$ cat src/rtl/prod_acc.sv
// ============================================================================
// Module   : prod_acc
// Purpose  : Adds up a programmed number of 16-bit multiplier products with
//            saturation and hands the sum downstream over a valid/ready link.
// Revision : 1.0 - initial release
// ============================================================================
`default_nettype none

module prod_acc #(
   parameter int ACC_W = 18,
   parameter int CNT_W = 4
) (
   input  logic             clk,
   input  logic             reset,
   input  logic             activate,
   input  logic [CNT_W-1:0] count,
   input  logic             endop,
   input  logic [7:0]       mult8,
   input  logic [7:0]       mult16,
   input  logic             sum_ready,
   output logic [ACC_W-1:0] sum,
   output logic             sum_valid,
   output logic             busy,
   output logic             ovf
);

   typedef enum logic [1:0] {
      ST_IDLE = 2'd0,
      ST_ACC  = 2'd1,
      ST_DONE = 2'd2
   } state_t;

   state_t           state_q;
   logic [ACC_W-1:0] sum_q;
   logic             sum_valid_q;
   logic             busy_q;
   logic             ovf_q;
   logic [CNT_W-1:0] rem_q;
   logic             endop_q;

   logic             accept_d;
   logic [ACC_W:0]   add_d;

   // A held strobe yields a single product: only its first cycle is accepted.
   assign accept_d = endop & ~endop_q;
   assign add_d    = {1'b0, sum_q} + {{(ACC_W-15){1'b0}}, mult16, mult8};

   always_ff @(posedge clk or negedge reset) begin
      if (!reset) begin
         state_q     <= ST_IDLE;
         sum_q       <= '0;
         sum_valid_q <= 1'b0;
         busy_q      <= 1'b0;
         ovf_q       <= 1'b0;
         rem_q       <= '0;
         endop_q     <= 1'b0;
      end else begin
         endop_q <= endop;
         case (state_q)
            ST_IDLE: begin
               if (activate) begin
                  sum_q  <= '0;
                  ovf_q  <= 1'b0;
                  busy_q <= 1'b1;
                  if (count != '0) begin
                     rem_q   <= count;
                     state_q <= ST_ACC;
                  end else begin
                     sum_valid_q <= 1'b1;
                     state_q     <= ST_DONE;
                  end
               end
            end
            ST_ACC: begin
               if (accept_d) begin
                  // A carry out of the accumulator pins the sum at all ones.
                  if (add_d[ACC_W]) begin
                     sum_q <= '1;
                     ovf_q <= 1'b1;
                  end else begin
                     sum_q <= add_d[ACC_W-1:0];
                  end
                  rem_q <= rem_q - CNT_W'(1);
                  if (rem_q == CNT_W'(1)) begin
                     sum_valid_q <= 1'b1;
                     state_q     <= ST_DONE;
                  end
               end
            end
            ST_DONE: begin
               if (sum_ready) begin
                  sum_valid_q <= 1'b0;
                  busy_q      <= 1'b0;
                  state_q     <= ST_IDLE;
               end
            end
            default: begin
               sum_valid_q <= 1'b0;
               busy_q      <= 1'b0;
               state_q     <= ST_IDLE;
            end
         endcase
      end
   end

   assign sum       = sum_q;
   assign sum_valid = sum_valid_q;
   assign busy      = busy_q;
   assign ovf       = ovf_q;

endmodule

`default_nettype wire

$ cat config.mk
export PLATFORM = ihp-sg13g2
export DESIGN_NAME = prod_acc
export DESIGN_NICKNAME = d
export VERILOG_FILES = /design/src/rtl/prod_acc.sv
export SDC_FILE = /design/constraint.sdc
export NUM_CORES = 1
export LEC_CHECK = 0
export BUFFER_PORTS_ARGS = -buffer_cell sg13g2_buf_2
export CAP_MARGIN = 40
export CORE_ASPECT_RATIO = 1.4
export CORE_UTILIZATION = 25
export DETAILED_ROUTE_END_ITERATION = 10
export HOLD_SLACK_MARGIN = 0.1
export PLACE_DENSITY = 0.46
export SKIP_CTS_REPAIR_TIMING = 1
export SLEW_MARGIN = 20
export SYNTH_ARGS = -nofsm -noshare
export SYNTH_HDL_FRONTEND = slang
export SYNTH_SLANG_ARGS = --single-unit
$ cat constraint.sdc
create_clock -name clk -period 2.5 [get_ports clk]
set_clock_uncertainty 0.1 [all_clocks]
set_input_delay 0.25 -clock clk [delete_from_list [all_inputs] [get_ports clk]]
set_output_delay 0.25 -clock clk [all_outputs]
set_load 0.1 [all_outputs]
## Yosys cells after proc, flatten, opt, wreduce, memory -nomap -nowiden

Cells that the tools add are included.

| word-level totals | value |
|---|---|
| register bits after elaboration | 28 |
| bits in latches | 0 |
| bits in writable memories | 0 |
| bits in read-only memories | 0 |
| input bits | 25 |
| output and inout bits | 21 |
| word-level logic and storage cells | 57 |
| memories | 0 |

| operators by class | value |
|---|---|
| $add $sub $neg | 2 |
| multiply operators | 0 |
| div/mod/pow operators | 0 |
| $lt $le $gt $ge | 0 |
| equality and inequality tests | 10 |
| shifts and indexed selects | 0 |
| mux-type cells | 26 |
| bitwise gates (word level) | 3 |
| reduce and logical (&&, ||, !) cells | 9 |

Operators by type and width:

| kind | number |
|---|---|
| $mux 18 | 3 |
| $pmux 18 s2 | 1 |
| $add 18x16->19 | 1 |
| $ne 2x2->1 const B | 7 |
| $mux 4 | 3 |
| $reduce_and 4->1 | 3 |
| $mux 2 | 5 |
| $mux 1 | 9 |
| $pmux 4 s2 | 1 |
| $pmux 1 s3 | 2 |
| $pmux 2 s3 | 1 |
| $reduce_and 3->1 | 2 |
| $reduce_and 5->1 | 1 |
| $eq 4x1->1 const B | 1 |
| $reduce_bool 4->1 | 1 |
| $sub 4x1->4 const B | 1 |
| $eq 2x1->1 const B | 1 |
| $eq 2x2->1 const B | 1 |
| $logic_not 2->1 | 1 |
| $not 1->1 | 2 |
| $pmux 1 s2 | 1 |
| $reduce_bool 2->1 | 1 |
| $and 1x1->1 | 1 |

## Longest topological paths before layout

| depth | value |
|---|---|
| depth after elaboration | 4 |
| mapped depth | 11 |
| depth with buffers taken out | 10 |

## Least setup slack after synthesis

Ideal clock, no wire load.

| path | value |
|---|---|
| path type | flip-flop to flip-flop |
| from | register sum_q[0] (netlist: sum[0]) |
| to | register sum_q[14] (netlist: sum[14]) |
| arrival time | 1.993 ns |
| required time | 2.268 ns |
| path slack | 0.275 ns |
| stages on the path, launching flop included | 11 |
| buffers on the path | 0 |
| clock period less this slack | 2.225 ns |
| cells stage by stage | dfrbpq_1 > nand3_1 > a221oi_1 > nor2b_1 > a221oi_1 > nor4_1 > nor3_1 > a221oi_1 > or3_1 > and4_1 > nor3_1 |

| on the way | value |
|---|---|
| longest elaborated chain between the ends | 4 |

Ends and longest elaborated chain:

| element | RTL line | RTL |
|---|---|---|
| start: declaration | 34 | `logic [ACC_W-1:0] sum_q;` |
| start signal: assignment | 81 | `sum_q <= add_d[ACC_W-1:0];` |
| $add 18x16->19 | 46 | `assign add_d = {1'b0, sum_q} + {{(ACC_W-15){1'b0}}, mult16, mult8};` |
| $mux 18 | 77 | `if (add_d[ACC_W]) begin` |
| $mux 18 | 75 | `if (accept_d) begin` |
| $pmux 18 s2 | 59 | `case (state_q)` |

Every way passes these cells. The select of a mux whose other input is x is not followed.
A chain may end at the register's enable or synchronous reset.

## Final worst setup path

| path | value |
|---|---|
| from | register sum_q[0] (netlist: sum[0]) |
| to | register sum_q[3] (netlist: sum[3]) |

The elaborated chain is that of the path after synthesis.

==> impl_metrics.py <==
metrics = {
    "status": {
        "status": "complete, no violations",
    },
    "setup_path": {
        "r2r_start": "sum[0]",
        "start_kind": "flop",
        "r2r_slack_ns": 0.26,
        "crit_fanout": 8,
        "arrival_ns": 2.14,
        "startpoint": "sum[0]",
        "worstPathRequired_ns": 2.40,
        "cp-end-kind": "flop",
        "crit_type": "reg -> reg",
    },
    "die": {
        "initial_core_util": 0.257,
        "fp.dieW_um": 140,
        "rows": 38,
        "tapCellCount": 0,
        "io_pins": 46,
        "dieHeight_um": 182,
        "core_sq_um": 15000,
        "die_area_sq_um": 25400,
    },
    "timing": {
        "drv_fanout": 0,
        "setup_viol": 0,
        "drv_slew": 0,
        "setup_tns_ns": 0,
        "tightest_slew_ns": 0.380,
        "rsz0062_at_grt": "no",
        "setup_ws_ns": 0.265,
        "holdWs_ns": 0.189,
        "post-route-period-util": 0.894,
        "relSlewSlack": 0.848,
        "hold_viol": 0,
        "max_freq_mhz": 447,
        "fin_crit_ns": 2.24,
    },
    "synth": {
        "syn_area_sq_um": 3850,
        "syn_area_per_cell_sq_um": 13.4,
        "synth-warning-count": 1,
        "synthCells": 287,
        "syn-num-nets": 312,
        "synthFlopType": "dfrbpq_1",
        "synth_seq_area_share": 0.356,
        "synth_cell_type_count": 31,
        "synth_seq_cells": 28,
    },
    "cts": {
        "cts_tree": "done",
        "cts.clk_slew.worst_paths_ns": 0.03,
        "root_buffer": "buf_8",
        "cts_buffer_depth": 2,
        "clock-sinks": 28,
        "insertion_delay_ns": 0.15,
        "cts_max_level": 2,
        "numCtsBuffers": 5,
    },
    "power": {
        "sw_frac_of_total": 0.453,
        "vdd_drop_max_v": 0.00279,
        "pwr-share-clk": 0.108,
        "p_leak_nw": 666,
        "power_mw": 2.38,
        "p_sw_mw": 1.08,
        "combPwrFrac": 0.481,
        "power_density_nw_per_um2": 532,
        "power.internal_mw": 1.30,
        "pwr-share-seq": 0.411,
    },
    "global_route": {
        "grt_pass1_wl_um": 14400,
        "track_usage": 0.0494,
        "overflow": 0,
        "antenna_found_initial": 0,
        "grt_start_max_net_pins": 9,
        "grt_pass1_vias": 2202,
    },
    "flow_run": {
        "drv_cap": 0,
    },
    "placement": {
        "port_buffers": 45,
        "post_dp_cell_area_sq_um": 4320,
        "gp_congestion": 0.467,
        "hpwlAfterDp_um": 7330,
        "place_ws_ns": 0.173,
    },
    "final_layout": {
        "drive_above_1_share": 0.187,
        "final_area_sq_um": 4480,
        "final_nets": 375,
        "n_antenna_cell": 0,
        "layout_commonest_cell": "buf_2",
        "layout_common_cells": "buf_2, nor2_1, a21oi_1",
        "syn_to_final_growth_pct": 16.3,
    },
    "hold_path": {
        "worstHoldPathType": "reg -> reg",
        "min_from": "sum_valid",
    },
    "routing": {
        "vias": 2155,
        "route.detailed.drc": 0,
        "drtIter0Drc": 73,
        "antenna_left": 0,
        "via_per_inst": 6.19,
        "wl_per_cell_um": 26.0,
        "drt_pass1_iterations": 4,
        "drt-total-wl_um": 9060,
    },
}
final timing paths:
check,to,cells after the start
min in group asynchronous,sum[4],1
hold reg to reg,sum_valid,2
hold / removal,sum_valid,2
max in group asynchronous,rem_q[2],2
setup / recovery,sum[3],11
setup reg to reg,sum[3],11
kinds of logic after synthesis:
| family | Yosys count | share of synthesized area |
|---|---|---|
| XOR/XNOR | 16 | 0.0603 |
| flip-flops | 28 | 0.356 |
| AND/OR/NAND/NOR | 126 | 0.306 |
| buffers and inverters | 35 | 0.0556 |
| AO/OA/AOI/OAI | 81 | 0.217 |
| multiplexers | 1 | 0.00471 |
power by group through the flow:
stage	combinational, mW	clock, mW	sequential (mW)
after floorplan	0.486	0	1.37
after global placement	1.14	0	0.987
after detailed placement	1.15	0	0.987
after CTS	1.15	0.267	0.982
after global routing	1.25	0.284	1.01
final	1.15	0.257	0.981
metal layers:
metal | global-route usage | routed length (um) | share of wire
Metal3 | 0.0704 | 3610 | 0.40
Metal2 | 0.135 | 5240 | 0.58
Metal4 | 0 | 207 | 0.023
Metal5 | 0 | 0 | 0
stage by stage:
| stage | util | instances |
|---|---|---|
| 3_5_place_dp | 0.289 | 342 |
| 4_1_cts | 0.297 | 347 |
| 5_1_grt | 0.299 | 348 |
| 6_report | 0.299 | 348 |
| 2_1_floorplan | - | 287 |
| 3_3_place_gp | 0.289 | 342 |
flip-flops by register name, indices dropped and copies added (netlist names):
signal	flops
sum	18
rem_q	4
state_q	2
busy	1
endop_q	1
ovf	1
sum_valid	1
Yosys cell counts, drive strengths merged (2+ instances only):
cell type  number  share of area
nand2          13          0.025
nor2           37          0.071
o21ai          24          0.057
nor2b           5          0.012
or3             2         0.0066
a21oi          34          0.080
or2             4         0.0094
inv            27          0.038
a21o            4          0.013
buf             8          0.017
nand3           4         0.0094
nor4            7          0.023
nor3           33          0.097
and2           11          0.026
dfrbpq         28           0.36
nand2b          6          0.014
a22oi           5          0.014
xor2            7          0.026
a221oi         14          0.053
xnor2           9          0.034
area by class of cell:
class	instances	area (sq um)
clock buffers	5	118
inverters	27	147
fillers	1056	10500
multi-input cells	224	2290
flip-flops and latches	28	1370
repair buffers	64	555
worst max-delay path, stage by stage, from the launching register on:
cell and delay (ns):
dfrbpq_1 0.23, nand3_1 0.14, a221oi_1 0.19, nor2b_1 0.13, a221oi_1 0.29, nor4_2 0.13, nor4_1 0.22, nor3_2 0.09
buf_1 0.14, buf_1 0.18, a21o_1 0.14, a221oi_1 0.12
No activity file was read; power rests on OpenSTA's default activity.
